==> src/rtl/axi_s0_wr_arbiter.sv <==
// Round-robin arbiter sharing the Slave 0 AXI write channels among NM masters.
// A single AW grant is held through every W beat and the B handshake; out-of-range writes are answered locally with DECERR.
module axi_s0_wr_arbiter #(
  parameter int NM  = 4,
  parameter int IDW = 6,
  parameter int DW  = 32,
  parameter int ADW = 32,
  parameter logic [ADW-1:0] BASE_ADDR = 'h0000_0000,
  parameter logic [ADW-1:0] END_ADDR  = 'h0000_0FFF
) (
  input  logic                clk,
  input  logic                rst,
  input  logic [NM-1:0]       m_awvalid,
  output logic [NM-1:0]       m_awready,
  input  logic [NM*IDW-1:0]   m_awid,
  input  logic [NM*ADW-1:0]   m_awaddr,
  input  logic [NM*8-1:0]     m_awlen,
  input  logic [NM-1:0]       m_wvalid,
  input  logic [NM-1:0]       m_wlast,
  input  logic [NM*DW-1:0]    m_wdata,
  input  logic [NM*DW/8-1:0]  m_wstrb,
  output logic [NM-1:0]       m_wready,
  output logic [NM-1:0]       m_bvalid,
  input  logic [NM-1:0]       m_bready,
  output logic [IDW-1:0]      m_bid,
  output logic [1:0]          m_bresp,
  output logic                s0_awvalid,
  input  logic                s0_awready,
  output logic [IDW-1:0]      s0_awid,
  output logic [ADW-1:0]      s0_awaddr,
  output logic [7:0]          s0_awlen,
  output logic                s0_wvalid,
  input  logic                s0_wready,
  output logic                s0_wlast,
  output logic [DW-1:0]       s0_wdata,
  output logic [DW/8-1:0]     s0_wstrb,
  input  logic                s0_bvalid,
  output logic                s0_bready,
  input  logic [IDW-1:0]      s0_bid,
  input  logic [1:0]          s0_bresp,
  output logic [NM-1:0]       grant,
  output logic                err_wlast
);

  localparam int PW = (NM > 1) ? $clog2(NM) : 1;
  localparam int SW = DW / 8;

  typedef enum logic [2:0] {IDLE, ADDR, DATA, RESP, ERR_DATA, ERR_RESP} state_t;

  state_t         state_reg;
  logic [PW-1:0]  rr_ptr_reg;
  logic [PW-1:0]  gnt_idx_reg;
  logic [NM-1:0]  grant_reg;
  logic [IDW-1:0] awid_reg;
  logic [ADW-1:0] awaddr_reg;
  logic [7:0]     awlen_reg;
  logic [7:0]     beat_cnt_reg;
  logic           s0_awvalid_reg;
  logic           err_wlast_reg;

  logic [PW-1:0]  win_idx;
  logic [PW-1:0]  cand_idx;
  logic           win_found;
  logic [ADW-1:0] win_addr;
  logic [IDW-1:0] win_id;
  logic [7:0]     win_len;
  logic           win_in_range;
  logic           sel_wvalid;
  logic           sel_wlast;
  logic           sel_bready;
  logic           w_hs;
  logic           last_beat;
  logic [PW-1:0]  rr_next;

  // Scan downward so the candidate closest to rr_ptr is the last one written.
  always_comb begin
    win_idx   = '0;
    cand_idx  = '0;
    win_found = 1'b0;
    for (int k = NM - 1; k >= 0; k--) begin
      cand_idx = PW'((int'(rr_ptr_reg) + k) % NM);
      if (m_awvalid[cand_idx]) begin
        win_idx   = cand_idx;
        win_found = 1'b1;
      end
    end
  end

  assign win_addr = m_awaddr[win_idx*ADW +: ADW];
  assign win_id   = m_awid[win_idx*IDW +: IDW];
  assign win_len  = m_awlen[win_idx*8 +: 8];
  // Offset compare keeps a single unsigned test even when BASE_ADDR is zero.
  assign win_in_range = (win_addr - BASE_ADDR) <= (END_ADDR - BASE_ADDR);

  assign sel_wvalid = m_wvalid[gnt_idx_reg];
  assign sel_wlast  = m_wlast[gnt_idx_reg];
  assign sel_bready = m_bready[gnt_idx_reg];
  assign last_beat  = (beat_cnt_reg == awlen_reg);
  assign w_hs       = sel_wvalid && ((state_reg == DATA && s0_wready) || state_reg == ERR_DATA);
  assign rr_next    = (gnt_idx_reg == PW'(NM - 1)) ? '0 : gnt_idx_reg + 1'b1;

  always_ff @(posedge clk) begin
    if (rst) begin
      state_reg      <= IDLE;
      rr_ptr_reg     <= '0;
      gnt_idx_reg    <= '0;
      grant_reg      <= '0;
      awid_reg       <= '0;
      awaddr_reg     <= '0;
      awlen_reg      <= '0;
      beat_cnt_reg   <= '0;
      s0_awvalid_reg <= 1'b0;
      err_wlast_reg  <= 1'b0;
    end else begin
      err_wlast_reg <= 1'b0;
      case (state_reg)
        IDLE: begin
          if (win_found) begin
            grant_reg    <= NM'(1) << win_idx;
            gnt_idx_reg  <= win_idx;
            awid_reg     <= win_id;
            awaddr_reg   <= win_addr;
            awlen_reg    <= win_len;
            beat_cnt_reg <= '0;
            if (win_in_range) begin
              state_reg      <= ADDR;
              s0_awvalid_reg <= 1'b1;
            end else begin
              state_reg <= ERR_DATA;
            end
          end
        end
        ADDR: begin
          if (s0_awready) begin
            s0_awvalid_reg <= 1'b0;
            state_reg      <= DATA;
          end
        end
        DATA, ERR_DATA: begin
          if (w_hs) begin
            err_wlast_reg <= (sel_wlast != last_beat);
            if (last_beat) begin
              beat_cnt_reg <= '0;
              state_reg    <= (state_reg == DATA) ? RESP : ERR_RESP;
            end else begin
              beat_cnt_reg <= beat_cnt_reg + 8'd1;
            end
          end
        end
        RESP: begin
          if (s0_bvalid && sel_bready) begin
            state_reg  <= IDLE;
            grant_reg  <= '0;
            rr_ptr_reg <= rr_next;
          end
        end
        ERR_RESP: begin
          if (sel_bready) begin
            state_reg  <= IDLE;
            grant_reg  <= '0;
            rr_ptr_reg <= rr_next;
          end
        end
        default: state_reg <= IDLE;
      endcase
    end
  end

  for (genvar gi = 0; gi < NM; gi++) begin : g_master
    assign m_awready[gi] = !rst && (state_reg == IDLE) && win_found && (win_idx == PW'(gi));
    assign m_wready[gi]  = grant_reg[gi] &&
                           ((state_reg == DATA && s0_wready) || state_reg == ERR_DATA);
    assign m_bvalid[gi]  = grant_reg[gi] &&
                           ((state_reg == RESP && s0_bvalid) || state_reg == ERR_RESP);
  end

  assign s0_awvalid = s0_awvalid_reg;
  assign s0_awid    = awid_reg;
  assign s0_awaddr  = awaddr_reg;
  assign s0_awlen   = awlen_reg;
  assign s0_wvalid  = (state_reg == DATA) && sel_wvalid;
  assign s0_wlast   = (state_reg == DATA) && last_beat;
  assign s0_wdata   = (state_reg == DATA) ? m_wdata[gnt_idx_reg*DW +: DW] : '0;
  assign s0_wstrb   = (state_reg == DATA) ? m_wstrb[gnt_idx_reg*SW +: SW] : '0;
  assign s0_bready  = (state_reg == RESP) && sel_bready;

  assign m_bid   = (state_reg == RESP)     ? s0_bid   :
                   (state_reg == ERR_RESP) ? awid_reg : '0;
  assign m_bresp = (state_reg == RESP)     ? s0_bresp :
                   (state_reg == ERR_RESP) ? 2'b11    : 2'b00;

  assign grant     = grant_reg;
  assign err_wlast = err_wlast_reg;

endmodule

==> config.mk <==
export PLATFORM = ihp-sg13g2
export DESIGN_NAME = axi_s0_wr_arbiter
export DESIGN_NICKNAME = d
export VERILOG_FILES = /design/src/rtl/axi_s0_wr_arbiter.sv
export SDC_FILE = /design/constraint.sdc
export NUM_CORES = 1
export LEC_CHECK = 0
export ABC_AREA = 1
export BUFFER_PORTS_ARGS = -buffer_cell sg13g2_buf_2
export CORE_ASPECT_RATIO = 1.2
export CORE_MARGIN = 20
export CORE_UTILIZATION = 25
export DETAILED_ROUTE_END_ITERATION = 8
export PLACE_DENSITY = 0.6
export SLEW_MARGIN = 20
export SYNTH_ARGS = -nofsm -noshare
export SYNTH_HDL_FRONTEND = slang
export SYNTH_SLANG_ARGS = --single-unit
==> constraint.sdc <==
create_clock -name clk -period 2.3 [get_ports clk]
set_input_delay 0.115 -clock clk [delete_from_list [all_inputs] [get_ports clk]]
set_output_delay 0.115 -clock clk [all_outputs]
set_load 0.1 [all_outputs]
==> ihp-sg13g2_excerpts/config.mk <==
# Some lines of ihp-sg13g2/config.mk
# A value set with ?= is a default, which the design's own settings replace.
export DONT_USE_CELLS += \
sg13g2_lgcp_1 \
sg13g2_sighold \
sg13g2_slgcp_1 \
sg13g2_dfrbp_2
export IO_PLACER_V ?= Metal2
export IO_PLACER_H ?= Metal3
export CORE_MARGIN ?= 17.5
export PLACE_DENSITY ?= 0.65
export MIN_ROUTING_LAYER    ?= Metal2
export MAX_ROUTING_LAYER    ?= Metal5
==> ihp-sg13g2_excerpts/tech.lef <==
# Some lines of ihp-sg13g2/lef/sg13g2_tech.lef
LAYER Metal1
  TYPE ROUTING ;
  DIRECTION HORIZONTAL ;
  PITCH 0.42 ;
  WIDTH 0.16 ;
END Metal1
LAYER Metal2
  TYPE ROUTING ;
  DIRECTION VERTICAL ;
  PITCH 0.48 ;
  WIDTH 0.20 ;
END Metal2
LAYER Metal3
  TYPE ROUTING ;
  DIRECTION HORIZONTAL ;
  PITCH 0.42 ;
  WIDTH 0.20 ;
END Metal3
LAYER Metal4
  TYPE ROUTING ;
  DIRECTION VERTICAL ;
  PITCH 0.48 ;
  WIDTH 0.20 ;
END Metal4
LAYER Metal5
  TYPE ROUTING ;
  DIRECTION HORIZONTAL ;
  PITCH 0.42 ;
  WIDTH 0.20 ;
END Metal5
# Some lines of ihp-sg13g2/lef/sg13g2_stdcell.lef
SITE CoreSite
  CLASS CORE ;
  SIZE 0.48 BY 3.78 ;
END CoreSite
==> ihp-sg13g2_excerpts/setRC.tcl <==
# Some lines of ihp-sg13g2/setRC.tcl
# kohm/um and pF/um, for estimates until the routed wires are extracted.
set_layer_rc -layer Metal2 -resistance 2.53519E-03 -capacitance 1.69121E-04
set_layer_rc -layer Metal3 -resistance 1.54329E-03 -capacitance 1.82832E-04
set_layer_rc -layer Metal4 -resistance 6.31424E-04 -capacitance 1.66454E-04
set_layer_rc -layer Metal5 -resistance 6.84051E-04 -capacitance 8.57431E-05
set_wire_rc -signal -resistance 2.07259E-03 -capacitance 1.73072E-04
set_wire_rc -clock -resistance 2.48603E-03 -capacitance 1.44812E-04
==> ihp-sg13g2_excerpts/cells.lib <==
/* Excerpt of the cell library that the flow read, with its values unchanged. Cells: for some kinds
   of gate, the type with the most instances after synthesis (run 1). It also covers part of the
   worst setup path after layout (run 1). Delay tables are given for some arcs of that path. Where
   several tables fit an arc's edges, the slowest sets its delay; tables that set no delay on this
   path are left out. Further tables are examples, with their first few index points only.
   Everything else is left out. */
/* ihp-sg13g2/lib/sg13g2_stdcell_typ_1p20V_25C.lib */
library (sg13g2_stdcell_typ_1p20V_25C) {
  delay_model : table_lookup;
  capacitive_load_unit (1,pf);
  leakage_power_unit : "1pW";
  time_unit : "1ns";
  voltage_unit : "1V";
  nom_temperature : 25;
  nom_voltage : 1.2;
  operating_conditions (sg13g2_stdcell_typ_1p20V_25C) {
    process : 1;
    temperature : 25;
    voltage : 1.2;
  }
  power_lut_template (POWER_7x7ds1) {
    variable_1 : input_transition_time;
    variable_2 : total_output_net_capacitance;
  }
  lu_table_template (TIMING_DELAY_7x7ds1) {
    variable_1 : input_net_transition;
    variable_2 : total_output_net_capacitance;
  }
  cell (sg13g2_a21oi_1) {
    area : 9.072;
    cell_leakage_power : 114.477;
    pin (Y) {
      direction : "output";
      function : "!((A1*A2)+B1)";
      timing () {
        related_pin : "A1";
        timing_sense : negative_unate;
        timing_type : combinational;
        cell_rise (TIMING_DELAY_7x7ds1) {
          index_1 ("0.0186, 0.0966, 0.174, 0.3294, 0.6408, 1.263, 2.5074");
          index_2 ("0.001, 0.0234, 0.039, 0.0648, 0.108, 0.18, 0.3");
          values ( \
            "0.0469102, 0.178703, 0.268736, 0.417645, 0.666346, 1.08112, 1.77306", \
            "0.0726478, 0.211162, 0.301619, 0.450773, 0.700058, 1.11469, 1.80719", \
            "0.0867366, 0.238452, 0.33006, 0.479457, 0.728737, 1.14493, 1.8359", \
            "0.104241, 0.286579, 0.384197, 0.536899, 0.787412, 1.20277, 1.8944", \
            "0.123357, 0.362764, 0.476565, 0.644055, 0.90416, 1.32262, 2.015", \
            "0.142695, 0.469674, 0.613915, 0.814119, 1.10644, 1.5496, 2.25152", \
            "0.167298, 0.610371, 0.806202, 1.06678, 1.42268, 1.93598, 2.69387" \
          );
        }
      }
      internal_power () {
        related_pin : "B1";
        rise_power (POWER_7x7ds1) {
          index_1 ("0.0186, 0.0966, 0.174");
          index_2 ("0.001, 0.0234, 0.039");
          values ( \
            "0.00220478, 0.00264468, 0.0026041", \
            "0.00214634, 0.00240001, 0.00244723", \
            "0.00229774, 0.00232475, 0.00238325" \
          );
        }
      }
    }
    pin (A1) {
      direction : "input";
      capacitance : 0.00301392;
    }
    pin (A2) {
      direction : "input";
      capacitance : 0.00304949;
    }
    pin (B1) {
      direction : "input";
      capacitance : 0.00287829;
    }
  }
  cell (sg13g2_buf_2) {
    area : 9.072;
    pin (X) {
      direction : "output";
      function : "A";
      timing () {
        related_pin : "A";
        timing_sense : positive_unate;
        timing_type : combinational;
        cell_rise (TIMING_DELAY_7x7ds1) {
          index_1 ("0.0186, 0.0966, 0.174, 0.3294, 0.6408, 1.263, 2.5074");
          index_2 ("0.001, 0.0468, 0.078, 0.1296, 0.216, 0.36, 0.6");
          values ( \
            "0.0560683, 0.126202, 0.169967, 0.241918, 0.362315, 0.562233, 0.895548", \
            "0.0935084, 0.164723, 0.20844, 0.280341, 0.400506, 0.601202, 0.934418", \
            "0.117733, 0.190429, 0.234213, 0.306203, 0.42641, 0.626761, 0.960431", \
            "0.152792, 0.229717, 0.272788, 0.344359, 0.46425, 0.664215, 0.997503", \
            "0.200937, 0.287749, 0.330368, 0.401223, 0.520785, 0.719891, 1.05289", \
            "0.26609, 0.368462, 0.411913, 0.48229, 0.601108, 0.800279, 1.13212", \
            "0.354724, 0.48041, 0.528316, 0.600564, 0.719995, 0.917843, 1.24889" \
          );
        }
      }
    }
    pin (A) {
      direction : "input";
      capacitance : 0.00261926;
    }
  }
  cell (sg13g2_nand2_1) {
    area : 7.2576;
    cell_leakage_power : 81.2456;
    pin (Y) {
      direction : "output";
      function : "!(A*B)";
    }
    pin (A) {
      direction : "input";
      capacitance : 0.00288593;
    }
    pin (B) {
      direction : "input";
      capacitance : 0.00297812;
    }
  }
  cell (sg13g2_o21ai_1) {
    area : 9.072;
    cell_leakage_power : 126.64;
    pin (Y) {
      direction : "output";
      function : "!((A1+A2)*B1)";
    }
    pin (A1) {
      direction : "input";
      capacitance : 0.00337155;
    }
    pin (A2) {
      direction : "input";
      capacitance : 0.0033406;
    }
    pin (B1) {
      direction : "input";
      capacitance : 0.00320963;
    }
  }
  cell (sg13g2_xnor2_1) {
    area : 14.5152;
    pin (Y) {
      direction : "output";
      function : "!(A^B)";
      timing () {
        related_pin : "B";
        timing_sense : positive_unate;
        timing_type : combinational;
        when : "A";
        cell_rise (TIMING_DELAY_7x7ds1) {
          index_1 ("0.0186, 0.0966, 0.174, 0.3294, 0.6408, 1.263, 2.5074");
          index_2 ("0.001, 0.0234, 0.039, 0.0648, 0.108, 0.18, 0.3");
          values ( \
            "0.0680719, 0.134896, 0.177704, 0.248856, 0.36832, 0.567506, 0.899342", \
            "0.100331, 0.168662, 0.211868, 0.283028, 0.402285, 0.601294, 0.933372", \
            "0.121679, 0.190904, 0.234317, 0.305513, 0.424818, 0.623668, 0.955764", \
            "0.151833, 0.223555, 0.266759, 0.337825, 0.457747, 0.656362, 0.988317", \
            "0.193827, 0.272249, 0.315637, 0.386263, 0.505466, 0.704191, 1.03646", \
            "0.248798, 0.339586, 0.384086, 0.45566, 0.573466, 0.77121, 1.1025", \
            "0.320612, 0.432492, 0.480335, 0.552726, 0.672576, 0.87284, 1.20327" \
          );
        }
      }
    }
    pin (A) {
      direction : "input";
      capacitance : 0.00562179;
    }
    pin (B) {
      direction : "input";
      capacitance : 0.00508831;
    }
  }
}
### Word-level counts from Yosys, hierarchy flattened

Index checks and enable logic that the tools add are counted.

* add/sub/neg operators: 5
* $mul: 1
* $lt $le $gt $ge: 6
* eq/ne operators: 18
* shift operators: 6
* mux-type cells: 53
* bitwise operators: 2
* reductions and logical operators: 38

Operator list (count)
* 128-bit by 8-bit indexed part select with 32-bit output: 2
* 32-bit by 12-bit <= comparator with 1-bit output, second input constant: 1
* 32-bit 2-to-1 mux: 1
* 32-bit by 6-bit indexed part select with 8-bit output: 1
* 3-bit 2-to-1 mux: 8
* 8-bit 2-to-1 mux: 3
* 24-bit by 6-bit indexed part select with 6-bit output: 1
* 1-bit logical AND: 21
* 2-bit 2-to-1 mux: 9
* 4-bit 2-to-1 mux: 4
* 8-bit one-hot mux with 2 select lines: 1
* 16-bit by 5-bit indexed part select with 4-bit output: 1
* 2-bit by 3-bit < comparator with 1-bit output, second input constant: 5
* 3-bit one-hot mux with 5 select lines: 1
* 1-bit binary-select mux with 2-bit select: 7
* 1-bit 2-to-1 mux: 14
* 2-bit != test, second input constant: 7
* 6-bit 2-to-1 mux: 2
* 4-bit one-hot mux with 3 select lines: 1
* 8-bit by 1-bit adder with 8-bit output, second input constant: 1
* 8-bit == test: 1
* 4-bit AND reduction: 2
* 2-bit == test, second input constant: 3
* 3-bit by 2-bit == test with 1-bit output, second input constant: 2
* other kinds (22): 30

* flip-flop bits (word level): 67
* input port bits: 357
* output and inout port bits: 111
* word-level logic and storage cells: 139

### Longest topological paths before layout

Gate-level depths: netlist (run 1).

* depth after elaboration: 12
* depth in mapped cells: 25
* mapped depth without buffers: 23

### Worst setup path before layout (run 1)

No wires, ideal clock.

* kind: register to register
* start point: register rr_ptr_reg[0]
* end point: register grant_reg[2], in the netlist grant[2]
* library setup time: 130 ps
* arrival: 2113 ps
* slack: 58 ps
* stages on the path, launching flop included: 17
* buffers on the path: 5
* clock period less this slack: 2242 ps
* cell sequence: dfrbpq_1 -> buf_16 -> xor2_1 -> nand2_2 -> nand2_2 -> nand2_2 -> nand3_1 -> nand2_2 -> buf_8 -> nor2_2 -> buf_8 -> buf_16 -> buf_1 -> inv_1 -> nor2_1 -> inv_1 -> o21ai_1

* longest elaborated chain between the ends: 10

Ends and longest elaborated chain
* from (decl): line 51 `logic [PW-1:0] rr_ptr_reg;`
* from (signal assigned): line 154 `rr_ptr_reg <= rr_next;`
* from (signal assigned): line 161 `rr_ptr_reg <= rr_next;`
* 2-bit adder: line 81 `cand_idx = PW'((int'(rr_ptr_reg) + k) % NM);`
* 1-bit binary-select mux with 2-bit select: line 82 `if (m_awvalid[cand_idx]) begin`
* 1-bit 2-to-1 mux (implied by the code): line 82
* 2-bit 2-to-1 mux (4 in a row): line 82
* 1-bit by 2-bit left shift with 4-bit output: line 119 `grant_reg <= NM'(1) << win_idx;`
* 4-bit 2-to-1 mux: line 118 `if (win_found) begin`
* 4-bit one-hot mux with 3 select lines: line 116 `case (state_reg)`
* to (signal assigned): line 119
* to (decl): line 53 `logic [NM-1:0] grant_reg;`

Parallel ways exist; a longest one is shown, timed or not. The select of a mux whose other input is x is not followed.
A chain may end at the register's enable or synchronous reset.

### Worst setup path in the final report (run 1)

* start point: register rr_ptr_reg[0]
* end point: register awaddr_reg[2], in the netlist s0_awaddr[2]

* longest elaborated chain between the ends: 8

Ends and longest elaborated chain
* 2-bit adder: line 81
* 1-bit binary-select mux with 2-bit select: line 82
* 1-bit 2-to-1 mux (implied by the code): line 82
* 2-bit 2-to-1 mux or 1-bit 2-to-1 mux (tied branches) (4 in a row): line 82
* 128-bit by 8-bit indexed part select with 32-bit output or 2-bit AND reduction (tied branches)
* to (signal assigned): line 122 `awaddr_reg <= win_addr;`
* to (decl): line 55 `logic [ADW-1:0] awaddr_reg;`

Parallel ways exist; a longest one is shown, timed or not. The select of a mux whose other input is x is not followed.

### Cells and area after synthesis (run 1), for the excerpt's cell types

Cells by type
* a21oi_1: count 137, area 1242.9 um^2
* o21ai_1: count 113, area 1025.1 um^2
* nand2_1: count 95, area 689.5 um^2
* xnor2_1: count 4, area 58.1 um^2
* types not in the excerpt (29): count 585, area 8058.1 um^2
* total: count 934, area 11073.6 um^2

### Slew, load and delay along the final worst setup path (run 1)

Loads are pin plus wire capacitance. Wire resistance can move a delay away from a plain table lookup.

* kind: register to register
* clock arrival at the launching flip-flop: 0.2910 ns

Arc by arc
* dfrbpq_2: timing arc CLK to Q, transitions rise to rise, wire delay to the input 0.0000 ns, input transition 0.0281 ns, output load 0.0462 pF, arc delay 0.2427 ns
* buf_1: timing arc A to X, transitions rise to rise, wire delay to the input 0.0004 ns, input transition 0.1022 ns, output load 0.0181 pF, arc delay 0.1349 ns
* xnor2_1: timing arc B to Y, transitions rise to rise, wire delay to the input 0.0001 ns, input transition 0.0821 ns, output load 0.0040 pF, arc delay 0.1033 ns
* nand2_1: timing arc A to Y, transitions rise to fall, wire delay to the input 0.0000 ns, input transition 0.0712 ns, output load 0.0089 pF, arc delay 0.0832 ns
* nand2_2: timing arc B to Y, transitions fall to rise, wire delay to the input 0.0000 ns, input transition 0.0683 ns, output load 0.0067 pF, arc delay 0.0496 ns
* nand2_2: timing arc B to Y, transitions rise to fall, wire delay to the input 0.0001 ns, input transition 0.0358 ns, output load 0.0171 pF, arc delay 0.0747 ns
* nand2_2: timing arc A to Y, transitions fall to rise, wire delay to the input 0.0002 ns, input transition 0.0684 ns, output load 0.0110 pF, arc delay 0.0501 ns
* nand2_2: timing arc A to Y, transitions rise to fall, wire delay to the input 0.0001 ns, input transition 0.0428 ns, output load 0.0069 pF, arc delay 0.0481 ns
* nand2_2: timing arc A to Y, transitions fall to rise, wire delay to the input 0.0001 ns, input transition 0.0407 ns, output load 0.0331 pF, arc delay 0.0766 ns
* buf_1: timing arc A to X, transitions rise to rise, wire delay to the input 0.0005 ns, input transition 0.0881 ns, output load 0.0219 pF, arc delay 0.1409 ns
* nand2_2: timing arc A to Y, transitions rise to fall, wire delay to the input 0.0001 ns, input transition 0.0967 ns, output load 0.0381 pF, arc delay 0.1465 ns
* inv_8: timing arc A to Y, transitions fall to rise, wire delay to the input 0.0004 ns, input transition 0.1324 ns, output load 0.0357 pF, arc delay 0.0532 ns
* buf_1: timing arc A to X, transitions rise to rise, wire delay to the input 0.0009 ns, input transition 0.0426 ns, output load 0.0313 pF, arc delay 0.1474 ns
* buf_1: timing arc A to X, transitions rise to rise, wire delay to the input 0.0008 ns, input transition 0.1332 ns, output load 0.0337 pF, arc delay 0.1881 ns
* buf_2: timing arc A to X, transitions rise to rise, wire delay to the input 0.0006 ns, input transition 0.1434 ns, output load 0.0401 pF, arc delay 0.1694 ns
* a22oi_1: timing arc B2 to Y, transitions rise to fall, wire delay to the input 0.0002 ns, input transition 0.0922 ns, output load 0.0038 pF, arc delay 0.0720 ns
* and2_1: timing arc B to X, transitions fall to fall, wire delay to the input 0.0000 ns, input transition 0.0724 ns, output load 0.0047 pF, arc delay 0.0957 ns
* a21oi_1: timing arc A1 to Y, transitions fall to rise, wire delay to the input 0.0000 ns, input transition 0.0268 ns, output load 0.0020 pF, arc delay 0.0558 ns

* arrival: 2.2277 ns
* required time: 2.4678 ns
* slack: 0.2401 ns

==> results of run 1 <==
-- worst max-delay path by stage --
stage                                     startpoint                        end  slack [ns]
after floorplan           rr_ptr_reg[0]$_SDFFE_PP0P_      grant[2]$_SDFFE_PP0P_        0.06
after global placement    rr_ptr_reg[0]$_SDFFE_PP0P_  s0_awaddr[0]$_SDFFE_PP0P_        0.21
after detailed placement  rr_ptr_reg[0]$_SDFFE_PP0P_  s0_awaddr[0]$_SDFFE_PP0P_        0.15
after CTS                 rr_ptr_reg[0]$_SDFFE_PP0P_               m_awready[1]         0.1
after global routing      rr_ptr_reg[0]$_SDFFE_PP0P_    s0_awvalid$_SDFFE_PP0P_        0.04
final                     rr_ptr_reg[0]$_SDFFE_PP0P_  s0_awaddr[2]$_SDFFE_PP0P_        0.24
-- layer usage --
| layer | vias up | track usage | part of all wire |
|---|---|---|---|
| Metal2 | 3880 | 0.222 | 0.46 |
| Metal4 | 0 | 0.000976 | 0.032 |
| Metal1 | 4300 | - | - |
| Metal5 | - | 0 | 0 |
| Metal3 | 217 | 0.171 | 0.51 |
-- cells in the final DEF (no fill, tap or decap), drive strengths merged --
master / synthesis / layout
mux2: 1 / 1
nor3: 14 / 14
inv: 101 / 114
nand4: 2 / 2
a21o: 7 / 7
a22oi: 40 / 40
nor4: 1 / 1
a221oi: 12 / 12
o21ai: 113 / 113
a21oi: 139 / 139
or2: 1 / 1
and2: 18 / 18
nor2b: 21 / 21
tiehi: 1 / 67
xor2: 8 / 8
buf: 67 / 589
nor2: 68 / 68
dfrbpq: 67 / 67
nand3: 54 / 54
nand2b: 75 / 75
nand2: 120 / 120
xnor2: 4 / 4
-- area by class of cell --
type / instances / area, sq um
clock inverters: 13 / 70.8
flip-flops and latches: 67 / 3280
multi-input cells: 698 / 6440
fillers: 2965 / 26700
tie cells: 67 / 486
clock buffers: 17 / 749
repair buffers: 572 / 5080
inverters: 101 / 602
-- cell families after synthesis --
kind of cell,synth area share
XOR/XNOR,0.0157
flip-flops,0.296
other,0.000655
multiplexers,0.00164
AO/OA/AOI/OAI,0.270
AND/OR/NAND/NOR,0.294
buffers and inverters,0.121
-- power by group --
| group | switching (W) | internal, W |
|---|---|---|
| Clock | 0.000454 | 0.00106 |
| Sequential | 0.000214 | 0.00219 |
| Combinational | 0.00394 | 0.00136 |
| Total | 0.00461 | 0.00461 |
-- through the flow --
step / cells / area (sq um) / hold slack (ns) / power, W
6_report: 1535 / 16700 / 0.0123 / 0.00922
5_1_grt: 1535 / 16700 / 0.0184 / 0.00970
4_1_cts: 1535 / 16700 / 0.0136 / 0.00925
3_5_place_dp: 1505 / 15900 / 0.294 / 0.00771
3_3_place_gp: 1505 / 15900 / 0.288 / 0.00768
2_1_floorplan: 1000 / 11600 / 0.266 / 0.00630
-- timing repair --
action | CTS | global route
hold buffers | 0 | 0
setup endpoints to repair | 1 | 9
gates cloned | 0 | 0
gates resized for setup | 1 | 4
==> flow_results.xml, run 1 <==
<?xml version="1.0" encoding="UTF-8"?>
<metrics>
  <group name="logic_synthesis">
    <metric name="synth_commonest_cells" unit="">a21oi_1 (137), o21ai_1 (113), nand2_1 (95)</metric>
    <metric name="yosysMostFrequentCell" unit="">a21oi_1</metric>
    <metric name="synth.top_cell.area_share" unit="">0.296</metric>
    <metric name="synth.avg_cell_area" unit="sq um">11.9</metric>
    <metric name="netlist_area" unit="sq um">11100</metric>
    <metric name="yosys_warnings" unit="">1</metric>
    <metric name="yosysUniqueCellTypes" unit="">33</metric>
    <metric name="register_bit_total_from_synthesis" unit="">67</metric>
    <metric name="dominantRegCellSynth" unit="">dfrbpq_1</metric>
    <metric name="synth.largest_area_cell" unit="">dfrbpq_1</metric>
    <metric name="synthTopCellsByArea" unit="">dfrbpq_1 (30%), a21oi_1 (11%), o21ai_1 (9.3%)</metric>
    <metric name="synth.yosys.seq_area_share" unit="">0.296</metric>
    <metric name="post_synth_inst_count" unit="">934</metric>
  </group>
  <group name="floorplan">
    <metric name="rows" unit="">60</metric>
    <metric name="boundaryPins" unit="">468</metric>
    <metric name="die_area" unit="sq um">62800</metric>
    <metric name="starting_density" unit="">0.255</metric>
    <metric name="floorplan.die.height" unit="um">271</metric>
    <metric name="core_area" unit="sq um">43400</metric>
    <metric name="x_dimension_of_the_die" unit="um">232</metric>
    <metric name="well_tap_count" unit="">0</metric>
  </group>
  <group name="power">
    <metric name="vdd.ir_drop.worst" unit="mV">6.00</metric>
    <metric name="power.static_leakage" unit="nW">1750</metric>
    <metric name="power_per_cell_area" unit="nW/um^2">552</metric>
  </group>
  <group name="worst_hold_path">
    <metric name="worst_hold_path_type" unit="">in -&gt; reg</metric>
    <metric name="min_delay_worst_endpoint" unit="">s0_awvalid$_SDFFE_PP0P_</metric>
    <metric name="min_from" unit="">rst</metric>
    <metric name="timing.hold.worst_path_depth" unit="">2</metric>
  </group>
  <group name="cells_and_area">
    <metric name="finish.net_count" unit="">1881</metric>
    <metric name="flow.area_growth_from_synthesis" unit="%">50.9</metric>
    <metric name="fin_util" unit="">0.385</metric>
    <metric name="largest_reg_flops" unit="">32</metric>
    <metric name="antenna_cells_inserted" unit="">0</metric>
    <metric name="post_route_cells_drive_above_1_share" unit="">0.365</metric>
  </group>
  <group name="setup_path">
    <metric name="timing.critical_path.mode_cell" unit="">nand2_2</metric>
    <metric name="timing.critical_path.depth" unit="">17</metric>
    <metric name="r2r_slack" unit="ns">0.24</metric>
    <metric name="critPathSlowestCell" unit="">dfrbpq_2</metric>
    <metric name="crit_family" unit="">buffers and inverters</metric>
    <metric name="crit_path_start_kind" unit="">flop</metric>
    <metric name="worstPathRequired" unit="ns">2.47</metric>
    <metric name="critical_path.n_buffers_inverters" unit="">6</metric>
    <metric name="crit-reg2reg-capture" unit="">s0_awaddr[2]$_SDFFE_PP0P_</metric>
    <metric name="r2r_start" unit="">rr_ptr_reg[0]$_SDFFE_PP0P_</metric>
    <metric name="worst_ep_arrival_time" unit="ns">2.23</metric>
    <metric name="timing.critical_path.to_type" unit="">flop</metric>
    <metric name="reg2reg_depth" unit="">17</metric>
    <metric name="critical-path-max-stage-delay" unit="ns">0.24</metric>
    <metric name="cp_max_fo" unit="">8</metric>
    <metric name="timing.setup.critical_path_class" unit="">reg -&gt; reg</metric>
    <metric name="cp_cell_sequence" unit="">buf_1 -&gt; xnor2_1 -&gt; nand2_1 -&gt; nand2_2 -&gt; nand2_2 -&gt; nand2_2 -&gt; nand2_2 -&gt; nand2_2 -&gt; buf_1 -&gt; nand2_2 -&gt; inv_8 -&gt; buf_1 -&gt; buf_1 -&gt; buf_2 -&gt; a22oi_1 -&gt; and2_1 -&gt; a21oi_1</metric>
  </group>
  <group name="global_route">
    <metric name="number_of_global_route_vias_before_repair" unit="">8448</metric>
    <metric name="grt_start_max_net_pins" unit="">17</metric>
    <metric name="gr-usage-all-layers" unit="">0.0970</metric>
    <metric name="grt_first_pass_wirelength" unit="um">66400</metric>
    <metric name="grt.overflow.total" unit="">0</metric>
    <metric name="antenna_found_initial" unit="">0</metric>
  </group>
  <group name="detailed_routing">
    <metric name="routed-via-count" unit="">8397</metric>
    <metric name="routed_wl" unit="um">48200</metric>
    <metric name="detailroute.wirelength.metal3" unit="um">24300</metric>
    <metric name="drt_iter0_drc" unit="">474</metric>
    <metric name="first_pass_iters" unit="">5</metric>
    <metric name="detail_route.drc_violations" unit="">0</metric>
    <metric name="total_metal4_wirelength_after_detailed_routing" unit="um">1530</metric>
    <metric name="wl_per_cell" unit="um">31.4</metric>
    <metric name="antenna_left" unit="">0</metric>
    <metric name="via_count_normalized_by_instance_count" unit="">5.47</metric>
    <metric name="drt-metal2-wl" unit="um">22300</metric>
  </group>
  <group name="sta">
    <metric name="finalSetupViolCount" unit="">0</metric>
    <metric name="max_fanout_violation_count" unit="">1</metric>
    <metric name="report.final.slew_viol_count" unit="">0</metric>
    <metric name="maxClockFrequency" unit="MHz">485</metric>
    <metric name="grt_setup_unrepaired" unit="">false</metric>
    <metric name="layout_worst_path_cycle_share" unit="">0.896</metric>
    <metric name="worst-slew-pin-transition" unit="ns">0.444</metric>
    <metric name="timing.final.hold_violations" unit="">0</metric>
    <metric name="relSlewSlack" unit="">0.823</metric>
    <metric name="timing.setup.tns" unit="ns">0</metric>
    <metric name="post-route-worst-setup-slack" unit="ns">0.240</metric>
    <metric name="final_period_minus_worst_setup_slack" unit="ns">2.06</metric>
    <metric name="finClkSkew" unit="ns">0.00848</metric>
  </group>
  <group name="clocking">
    <metric name="numCtsBuffers" unit="">17</metric>
    <metric name="tritoncts" unit="">done</metric>
    <metric name="clock_sink_count" unit="">67</metric>
    <metric name="clkLatencyLatePin" unit="ns">0.30</metric>
    <metric name="post_cts.repair.setup_buffers" unit="">0</metric>
    <metric name="clock_path_buffers" unit="">2</metric>
    <metric name="cts_root_buffer" unit="">buf_8</metric>
    <metric name="cts-htree-levels" unit="">4</metric>
    <metric name="clk_pin_slew" unit="ns">0.03</metric>
  </group>
  <group name="place">
    <metric name="globalplace.congestion" unit="">0.684</metric>
    <metric name="hpwlAfterDp" unit="um">42800</metric>
    <metric name="dpl_worst_slack" unit="ns">0.152</metric>
    <metric name="port_buffers" unit="">467</metric>
  </group>
  <group name="run_status">
    <metric name="violated_checks" unit="">max-fanout violations</metric>
    <metric name="run_status" unit="">complete, but fails checks</metric>
  </group>
  <group name="run">
    <metric name="number_of_max_capacitance_violations_reported" unit="">0</metric>
  </group>
</metrics>
Power figures use the tool's default switching activity.
==> inputs of run 2 (changes only) <==
- CORE_UTILIZATION: 25 -> 45
- HOLD_SLACK_MARGIN: not set -> 0.06
- PLACE_DENSITY: 0.6 -> 0.93
==> run 2 against run 1 <==
Compared with the run above: the flow still finishes with violations (max-fanout violations); design area is 0.78% higher; combinational power hardly changed; total power is 0.11% higher; utilization is 32 points higher; clock power hardly changed; highest routed layer is now Metal5.
==> flow_results.xml, run 2 (same netlist as run 1, synthesis figures left out) <==
<?xml version="1.0" encoding="UTF-8"?>
<metrics>
  <group name="clocking">
    <metric name="tritoncts" unit="">done</metric>
    <metric name="clk_pin_slew" unit="ns">0.03</metric>
    <metric name="cts-htree-levels" unit="">4</metric>
    <metric name="numCtsBuffers" unit="">17</metric>
    <metric name="clock_path_buffers" unit="">2</metric>
    <metric name="cts_root_buffer" unit="">buf_8</metric>
    <metric name="clkLatencyLatePin" unit="ns">0.29</metric>
    <metric name="clock_sink_count" unit="">67</metric>
  </group>
  <group name="floorplan">
    <metric name="rows" unit="">44</metric>
    <metric name="die_area" unit="sq um">38800</metric>
    <metric name="boundaryPins" unit="">468</metric>
    <metric name="core_area" unit="sq um">23800</metric>
    <metric name="starting_density" unit="">0.466</metric>
    <metric name="x_dimension_of_the_die" unit="um">183</metric>
    <metric name="floorplan.die.height" unit="um">212</metric>
    <metric name="well_tap_count" unit="">0</metric>
  </group>
  <group name="detailed_routing">
    <metric name="drt-metal2-wl" unit="um">19100</metric>
    <metric name="detailroute.wirelength.metal3" unit="um">23000</metric>
    <metric name="antenna_left" unit="">0</metric>
    <metric name="routed_wl" unit="um">45800</metric>
    <metric name="first_pass_iters" unit="">5</metric>
    <metric name="routed-via-count" unit="">8823</metric>
    <metric name="wl_per_cell" unit="um">29.7</metric>
    <metric name="drt_iter0_drc" unit="">833</metric>
    <metric name="via_count_normalized_by_instance_count" unit="">5.73</metric>
    <metric name="detail_route.drc_violations" unit="">0</metric>
    <metric name="total_metal4_wirelength_after_detailed_routing" unit="um">3460</metric>
  </group>
  <group name="cells_and_area">
    <metric name="antenna_cells_inserted" unit="">0</metric>
    <metric name="nFillCells" unit="">1082</metric>
    <metric name="most-common-layout-cells" unit="">buf_2 (477), a21oi_1 (137), o21ai_1 (113)</metric>
    <metric name="post_route_cells_drive_above_1_share" unit="">0.369</metric>
    <metric name="largest_reg_flops" unit="">32</metric>
    <metric name="multiInputGateArea" unit="sq um">6450</metric>
    <metric name="register_area" unit="sq um">3280</metric>
    <metric name="flow.area_growth_from_synthesis" unit="%">52.1</metric>
    <metric name="mostFrequentLayoutCell" unit="">buf_2</metric>
    <metric name="finish.net_count" unit="">1887</metric>
  </group>
  <group name="setup_path">
    <metric name="timing.setup.critical_path_class" unit="">reg -&gt; reg</metric>
    <metric name="worstPathRequired" unit="ns">2.47</metric>
    <metric name="reg2reg_depth" unit="">21</metric>
    <metric name="crit_path_start_kind" unit="">flop</metric>
    <metric name="cp_max_fo" unit="">8</metric>
    <metric name="timing.critical_path.to_type" unit="">flop</metric>
    <metric name="worst_ep_arrival_time" unit="ns">2.33</metric>
  </group>
  <group name="global_route">
    <metric name="grt_start_max_net_pins" unit="">17</metric>
    <metric name="number_of_global_route_vias_before_repair" unit="">8400</metric>
    <metric name="grt_first_pass_wirelength" unit="um">64400</metric>
    <metric name="gr-usage-all-layers" unit="">0.151</metric>
    <metric name="antenna_found_initial" unit="">0</metric>
    <metric name="grt.overflow.total" unit="">0</metric>
  </group>
  <group name="sta">
    <metric name="finalSetupViolCount" unit="">0</metric>
    <metric name="final_period_minus_worst_setup_slack" unit="ns">2.16</metric>
    <metric name="worst-slew-pin-transition" unit="ns">0.455</metric>
    <metric name="report.final.slew_viol_count" unit="">0</metric>
    <metric name="maxClockFrequency" unit="MHz">464</metric>
    <metric name="relSlewSlack" unit="">0.819</metric>
    <metric name="layout_worst_path_cycle_share" unit="">0.937</metric>
    <metric name="timing.setup.tns" unit="ns">0</metric>
    <metric name="max_fanout_violation_count" unit="">1</metric>
    <metric name="timing.final.hold_violations" unit="">0</metric>
    <metric name="finClkSkew" unit="ns">0.00407</metric>
  </group>
  <group name="run">
    <metric name="number_of_max_capacitance_violations_reported" unit="">0</metric>
  </group>
  <group name="worst_hold_path">
    <metric name="worst_hold_path_type" unit="">in -&gt; reg</metric>
    <metric name="timing.hold.worst_path_depth" unit="">3</metric>
  </group>
  <group name="power">
    <metric name="power.static_leakage" unit="nW">587</metric>
    <metric name="internal_power" unit="W">0.00461</metric>
    <metric name="power_switching_share" unit="">0.500</metric>
    <metric name="p_sw" unit="W">0.00462</metric>
    <metric name="vdd.ir_drop.worst" unit="mV">19.5</metric>
    <metric name="power_per_cell_area" unit="nW/um^2">548</metric>
    <metric name="power.share.sequential" unit="">0.261</metric>
    <metric name="fin_total_pwr" unit="W">0.00923</metric>
    <metric name="clkPwrFrac" unit="">0.161</metric>
    <metric name="comb_power_share" unit="">0.578</metric>
  </group>
  <group name="place">
    <metric name="hpwlAfterDp" unit="um">38700</metric>
    <metric name="port_buffers" unit="">467</metric>
    <metric name="globalplace.congestion" unit="">0.707</metric>
  </group>
  <group name="run_status">
    <metric name="violated_checks" unit="">max-fanout violations</metric>
    <metric name="run_status" unit="">complete, but fails checks</metric>
  </group>
</metrics>
==> run 2: cell types whose count changed in the layout (fill, tap and decap cells not counted), sizes merged <==
cell         before  now
buf             589  584
dlygate4sd3       0   11
==> run 2: timing repair <==
action / 4_1_cts / 5_1_grt
setup endpoints to repair: 4 / 22
setup buffers: 0 / 2
hold buffers: 11 / 0
gates cloned: 0 / 0
pin swaps: 0 / 1
resized for setup: 3 / 16
hold endpoints to repair: 8 / 0
==> run 2: worst max-delay path: stages, from the launching register on <==
cell and delay, ns:
dfrbpq_2 0.22, buf_4 0.14, nor2_2 0.06, nor2_1 0.10, nor2_1 0.08, inv_1 0.09, nand2_2 0.09, nand2_2 0.05
nand2_2 0.12, buf_4 0.13, buf_2 0.12, nand3_1 0.05, nand2_1 0.07, nor2_2 0.08, nand2_1 0.06, nor2_1 0.08
nor2b_2 0.15, nand2_2 0.09, nand2_2 0.05, nand2_1 0.09, nand2_1 0.06, a21oi_1 0.06
==> run 2: area by class of cell <==
| cell class | instances | share of cell area |
|---|---|---|
| clock buffers | 17 | 0.0445 |
| clock inverters | 13 | 0.00420 |
| inverters | 101 | 0.0358 |
| multi-input cells | 698 | 0.383 |
| flip-flops and latches | 67 | 0.195 |
| tie cells | 67 | 0.0289 |
| repair buffers | 578 | 0.309 |
==> run 2: power groups by stage <==
| stage | logic (W) | clock network, W | registers, W |
|---|---|---|---|
| 4_1_cts | 0.00522 | 0.00149 | 0.00241 |
| 2_1_floorplan | 0.00263 | 0 | 0.00367 |
| 6_report | 0.00534 | 0.00148 | 0.00241 |
| 5_1_grt | 0.00565 | 0.00154 | 0.00244 |
| 3_5_place_dp | 0.00516 | 0 | 0.00241 |
| 3_3_place_gp | 0.00506 | 0 | 0.00241 |
==> run 2: routing by layer <==
metal	track usage	up-vias	share of wire
Metal1	-	4310	-
Metal2	0.338	3942	0.42
Metal3	0.263	551	0.50
Metal4	0.0105	20	0.075
Metal5	0.00271	-	0.0058
==> run 2: final timing paths <==
kind / startpoint / slack (ns) / endpoint
setup / recovery: rr_ptr_reg[0]$_SDFFE_PP0P_ / 0.14 / s0_awvalid$_SDFFE_PP0P_
hold / removal: m_awid[18] / 0.07 / s0_awid[0]$_SDFFE_PP0P_
setup reg to reg: rr_ptr_reg[0]$_SDFFE_PP0P_ / 0.14 / s0_awvalid$_SDFFE_PP0P_
hold reg to reg: s0_awaddr[31]$_SDFFE_PP0P_ / 0.30 / s0_awaddr[31]$_SDFFE_PP0P_
==> run 2: stage by stage <==
step	hold slack [ns]	cells	cell area [sq um]	setup WS [ns]	util
finish	0.0736	1541	16800	0.145	0.708
global placement	0.278	1498	15800	0.208	0.663
floorplan	0.266	1000	11600	0.0575	-
detailed placement	0.288	1498	15800	0.0355	0.663
CTS	0.0647	1539	16800	0.0283	0.706
global route	0.0757	1541	16800	-0.0385	0.708
==> inputs of run 3 (changes only) <==
- BUFFER_PORTS_ARGS: -buffer_cell sg13g2_buf_2 -> -buffer_cell sg13g2_buf_1
- clock period: 2.3 -> 2.25 ns (I/O delays scaled with it)
==> run 3 against run 2 <==
Compared with the run above: the flow still finishes with violations (max-fanout violations); die area did not move; maximum frequency rose by 0.46%; register-to-register slack got worse by 0.04 ns; sequential power rose by 2%; via count rose by 3.4%; clock power rose by 4%; first-iteration DRC count rose by 13%; highest routed layer unchanged.
==> flow_results.xml, run 3 (same netlist as run 1, synthesis figures left out) <==
<?xml version="1.0" encoding="UTF-8"?>
<metrics>
  <group name="sta">
    <metric name="finalSetupViolCount" unit="">0</metric>
    <metric name="worst-slew-pin-transition" unit="ns">0.466</metric>
    <metric name="final_period_minus_worst_setup_slack" unit="ns">2.15</metric>
    <metric name="timing.final.hold_violations" unit="">0</metric>
    <metric name="maxClockFrequency" unit="MHz">466</metric>
    <metric name="report.final.slew_viol_count" unit="">0</metric>
    <metric name="finClkSkew" unit="ns">0.00470</metric>
    <metric name="relSlewSlack" unit="">0.814</metric>
    <metric name="timing.setup.tns" unit="ns">0</metric>
    <metric name="max_fanout_violation_count" unit="">1</metric>
    <metric name="worst_hold_slack" unit="ns">0.0801</metric>
    <metric name="layout_worst_path_cycle_share" unit="">0.954</metric>
  </group>
  <group name="setup_path">
    <metric name="worstPathRequired" unit="ns">2.42</metric>
    <metric name="timing.setup.critical_path_class" unit="">reg -&gt; reg</metric>
    <metric name="critical_path.n_buffers_inverters" unit="">5</metric>
    <metric name="critical-path-max-stage-delay" unit="ns">0.21</metric>
    <metric name="worst_ep_arrival_time" unit="ns">2.31</metric>
    <metric name="timing.critical_path.to" unit="">s0_awvalid$_SDFFE_PP0P_</metric>
    <metric name="crit_family" unit="">simple AND/OR/NAND/NOR gates</metric>
    <metric name="crit_path_start_kind" unit="">flop</metric>
    <metric name="r2r_slack" unit="ns">0.10</metric>
    <metric name="cp_max_fo" unit="">8</metric>
    <metric name="cp_cell_sequence" unit="">buf_8 -&gt; inv_4 -&gt; nor2_1 -&gt; nor2_1 -&gt; nor2_1 -&gt; inv_1 -&gt; nand3_1 -&gt; nand2_2 -&gt; buf_1 -&gt; nand2_2 -&gt; buf_4 -&gt; o21ai_1 -&gt; nor2_2 -&gt; nand2_1 -&gt; nor2_1 -&gt; nor2b_2 -&gt; nand2_2 -&gt; nand2_2 -&gt; nand2_1 -&gt; nand2_1 -&gt; a21oi_1</metric>
    <metric name="r2r_start" unit="">rr_ptr_reg[0]$_SDFFE_PP0P_</metric>
    <metric name="timing.critical_path.to_type" unit="">flop</metric>
    <metric name="timing.critical_path.depth" unit="">21</metric>
    <metric name="reg2reg_depth" unit="">21</metric>
    <metric name="critPathSlowestCell" unit="">dfrbpq_2</metric>
    <metric name="crit_start" unit="">rr_ptr_reg[0]$_SDFFE_PP0P_</metric>
    <metric name="crit-reg2reg-capture" unit="">s0_awvalid$_SDFFE_PP0P_</metric>
  </group>
  <group name="detailed_routing">
    <metric name="detail_route.drc_violations" unit="">0</metric>
    <metric name="antenna_left" unit="">0</metric>
    <metric name="first_pass_iters" unit="">5</metric>
    <metric name="routed_wl" unit="um">46500</metric>
    <metric name="via_count_normalized_by_instance_count" unit="">5.93</metric>
    <metric name="drt_iter0_drc" unit="">938</metric>
    <metric name="routed-via-count" unit="">9124</metric>
    <metric name="wl_per_cell" unit="um">30.2</metric>
  </group>
  <group name="clocking">
    <metric name="numCtsBuffers" unit="">17</metric>
    <metric name="clk_pin_slew" unit="ns">0.03</metric>
    <metric name="cts_root_buffer" unit="">buf_8</metric>
    <metric name="clock_sink_count" unit="">67</metric>
    <metric name="cts-htree-levels" unit="">4</metric>
    <metric name="clock_path_buffers" unit="">2</metric>
    <metric name="clkLatencyLatePin" unit="ns">0.29</metric>
    <metric name="tritoncts" unit="">done</metric>
  </group>
  <group name="power">
    <metric name="power_per_cell_area" unit="nW/um^2">582</metric>
    <metric name="vdd.ir_drop.worst" unit="mV">9.00</metric>
    <metric name="power.static_leakage" unit="nW">611</metric>
    <metric name="fin_total_pwr" unit="W">0.00933</metric>
  </group>
  <group name="cells_and_area">
    <metric name="flow.area_growth_from_synthesis" unit="%">44.9</metric>
    <metric name="antenna_cells_inserted" unit="">0</metric>
    <metric name="design_area" unit="sq um">16100</metric>
    <metric name="largest_reg_flops" unit="">32</metric>
    <metric name="post_route_cells_drive_above_1_share" unit="">0.0793</metric>
    <metric name="finish.net_count" unit="">1884</metric>
    <metric name="mostFrequentLayoutCell" unit="">buf_1</metric>
    <metric name="most-common-layout-cells" unit="">buf_1 (530), a21oi_1 (137), o21ai_1 (113)</metric>
  </group>
  <group name="floorplan">
    <metric name="starting_density" unit="">0.466</metric>
    <metric name="rows" unit="">44</metric>
    <metric name="well_tap_count" unit="">0</metric>
    <metric name="core_area" unit="sq um">23800</metric>
    <metric name="die_area" unit="sq um">38800</metric>
    <metric name="x_dimension_of_the_die" unit="um">183</metric>
    <metric name="boundaryPins" unit="">468</metric>
    <metric name="floorplan.die.height" unit="um">212</metric>
  </group>
  <group name="place">
    <metric name="globalplace.congestion" unit="">0.707</metric>
    <metric name="dpl-instance-area" unit="sq um">15000</metric>
    <metric name="hpwlAfterDp" unit="um">37900</metric>
    <metric name="port_buffers" unit="">467</metric>
  </group>
  <group name="global_route">
    <metric name="grt_start_max_net_pins" unit="">17</metric>
    <metric name="grt_first_pass_wirelength" unit="um">66200</metric>
    <metric name="grt.overflow.total" unit="">0</metric>
    <metric name="gr-usage-all-layers" unit="">0.155</metric>
    <metric name="antenna_found_initial" unit="">0</metric>
    <metric name="number_of_global_route_vias_before_repair" unit="">8591</metric>
  </group>
  <group name="run_status">
    <metric name="run_status" unit="">complete, but fails checks</metric>
    <metric name="violated_checks" unit="">max-fanout violations</metric>
  </group>
  <group name="worst_hold_path">
    <metric name="worst_hold_path_type" unit="">in -&gt; reg</metric>
  </group>
  <group name="run">
    <metric name="number_of_max_capacitance_violations_reported" unit="">0</metric>
  </group>
</metrics>
-- run 3: changes by cell type in the layout (fill, tap and decap cells not counted) --
cell | before | now
buf_1 | 85 | 530
buf_2 | 477 | 28
buf_4 | 4 | 3
buf_8 | 2 | 6
dlygate4sd3_1 | 11 | 9
-- run 3: worst min path at each step --
stage,slack (ns),from,depth (start not counted),end
6_report,0.08,m_awaddr[68],3,s0_awaddr[4]$_SDFFE_PP0P_
5_1_grt,0.06,m_awaddr[73],3,s0_awaddr[9]$_SDFFE_PP0P_
4_1_cts,0.06,rst,2,s0_awvalid$_SDFFE_PP0P_
3_5_place_dp,0.28,s0_awaddr[31]$_SDFFE_PP0P_,2,s0_awaddr[31]$_SDFFE_PP0P_
3_3_place_gp,0.28,s0_awaddr[31]$_SDFFE_PP0P_,2,s0_awaddr[31]$_SDFFE_PP0P_
2_1_floorplan,0.26,m_awlen[10],2,s0_awlen[2]$_SDFFE_PP0P_
-- run 3: area by class of cell --
| cell class | instances | area (sq um) |
|---|---|---|
| Sequential cell | 67 | 3280 |
| Multi-Input combinational cell | 698 | 6450 |
| Inverter | 101 | 602 |
| Clock buffer | 17 | 749 |
| Timing Repair Buffer | 575 | 4410 |
| Fill cell | 1107 | 7740 |
| Tie cell | 67 | 486 |
| Clock inverter | 13 | 70.8 |
-- run 3: power by group --
part           total, W  internal, W  switching (W)
Sequential      0.00246      0.00224       0.000225
Combinational   0.00533      0.00123        0.00410
Clock           0.00154      0.00108       0.000461
Total           0.00933      0.00455        0.00478
-- run 3: metal layers --
metal	vias to the layer above	GRT usage	wire length, um
Metal5	-	0.00289	304
Metal3	719	0.251	22500
Metal2	4081	0.359	19100
Metal1	4298	-	-
Metal4	26	0.0193	4650
-- run 3: worst reg2reg max path, stage by stage, from the launching register on --
cell and delay, ns:
dfrbpq_2 0.21, buf_8 0.10, inv_4 0.03, nor2_1 0.09
nor2_1 0.07, nor2_1 0.09, inv_1 0.09, nand3_1 0.08
nand2_2 0.11, buf_1 0.12, nand2_2 0.08, buf_4 0.14
o21ai_1 0.11, nor2_2 0.11, nand2_1 0.08, nor2_1 0.07
nor2b_2 0.12, nand2_2 0.08, nand2_2 0.05, nand2_1 0.06
nand2_1 0.05, a21oi_1 0.05
-- run 3: timing repair --
item | in CTS | in global routing
resized for setup | 3 | 14
endpoints found under the setup margin | 2 | 26
hold endpoints to repair | 6 | 0
pin swaps | 1 | 2
setup buffers | 1 | 2
hold buffers | 9 | 0
-- run 3: through the flow --
stage	std cells	setup WS [ns]	util
floorplan	1000	0.00750	-
CTS	1536	0.000803	0.672
detailed placement	1496	0.0877	0.631
global placement	1496	0.212	0.631
global route	1538	-0.000119	0.675
finish	1538	0.105	0.675
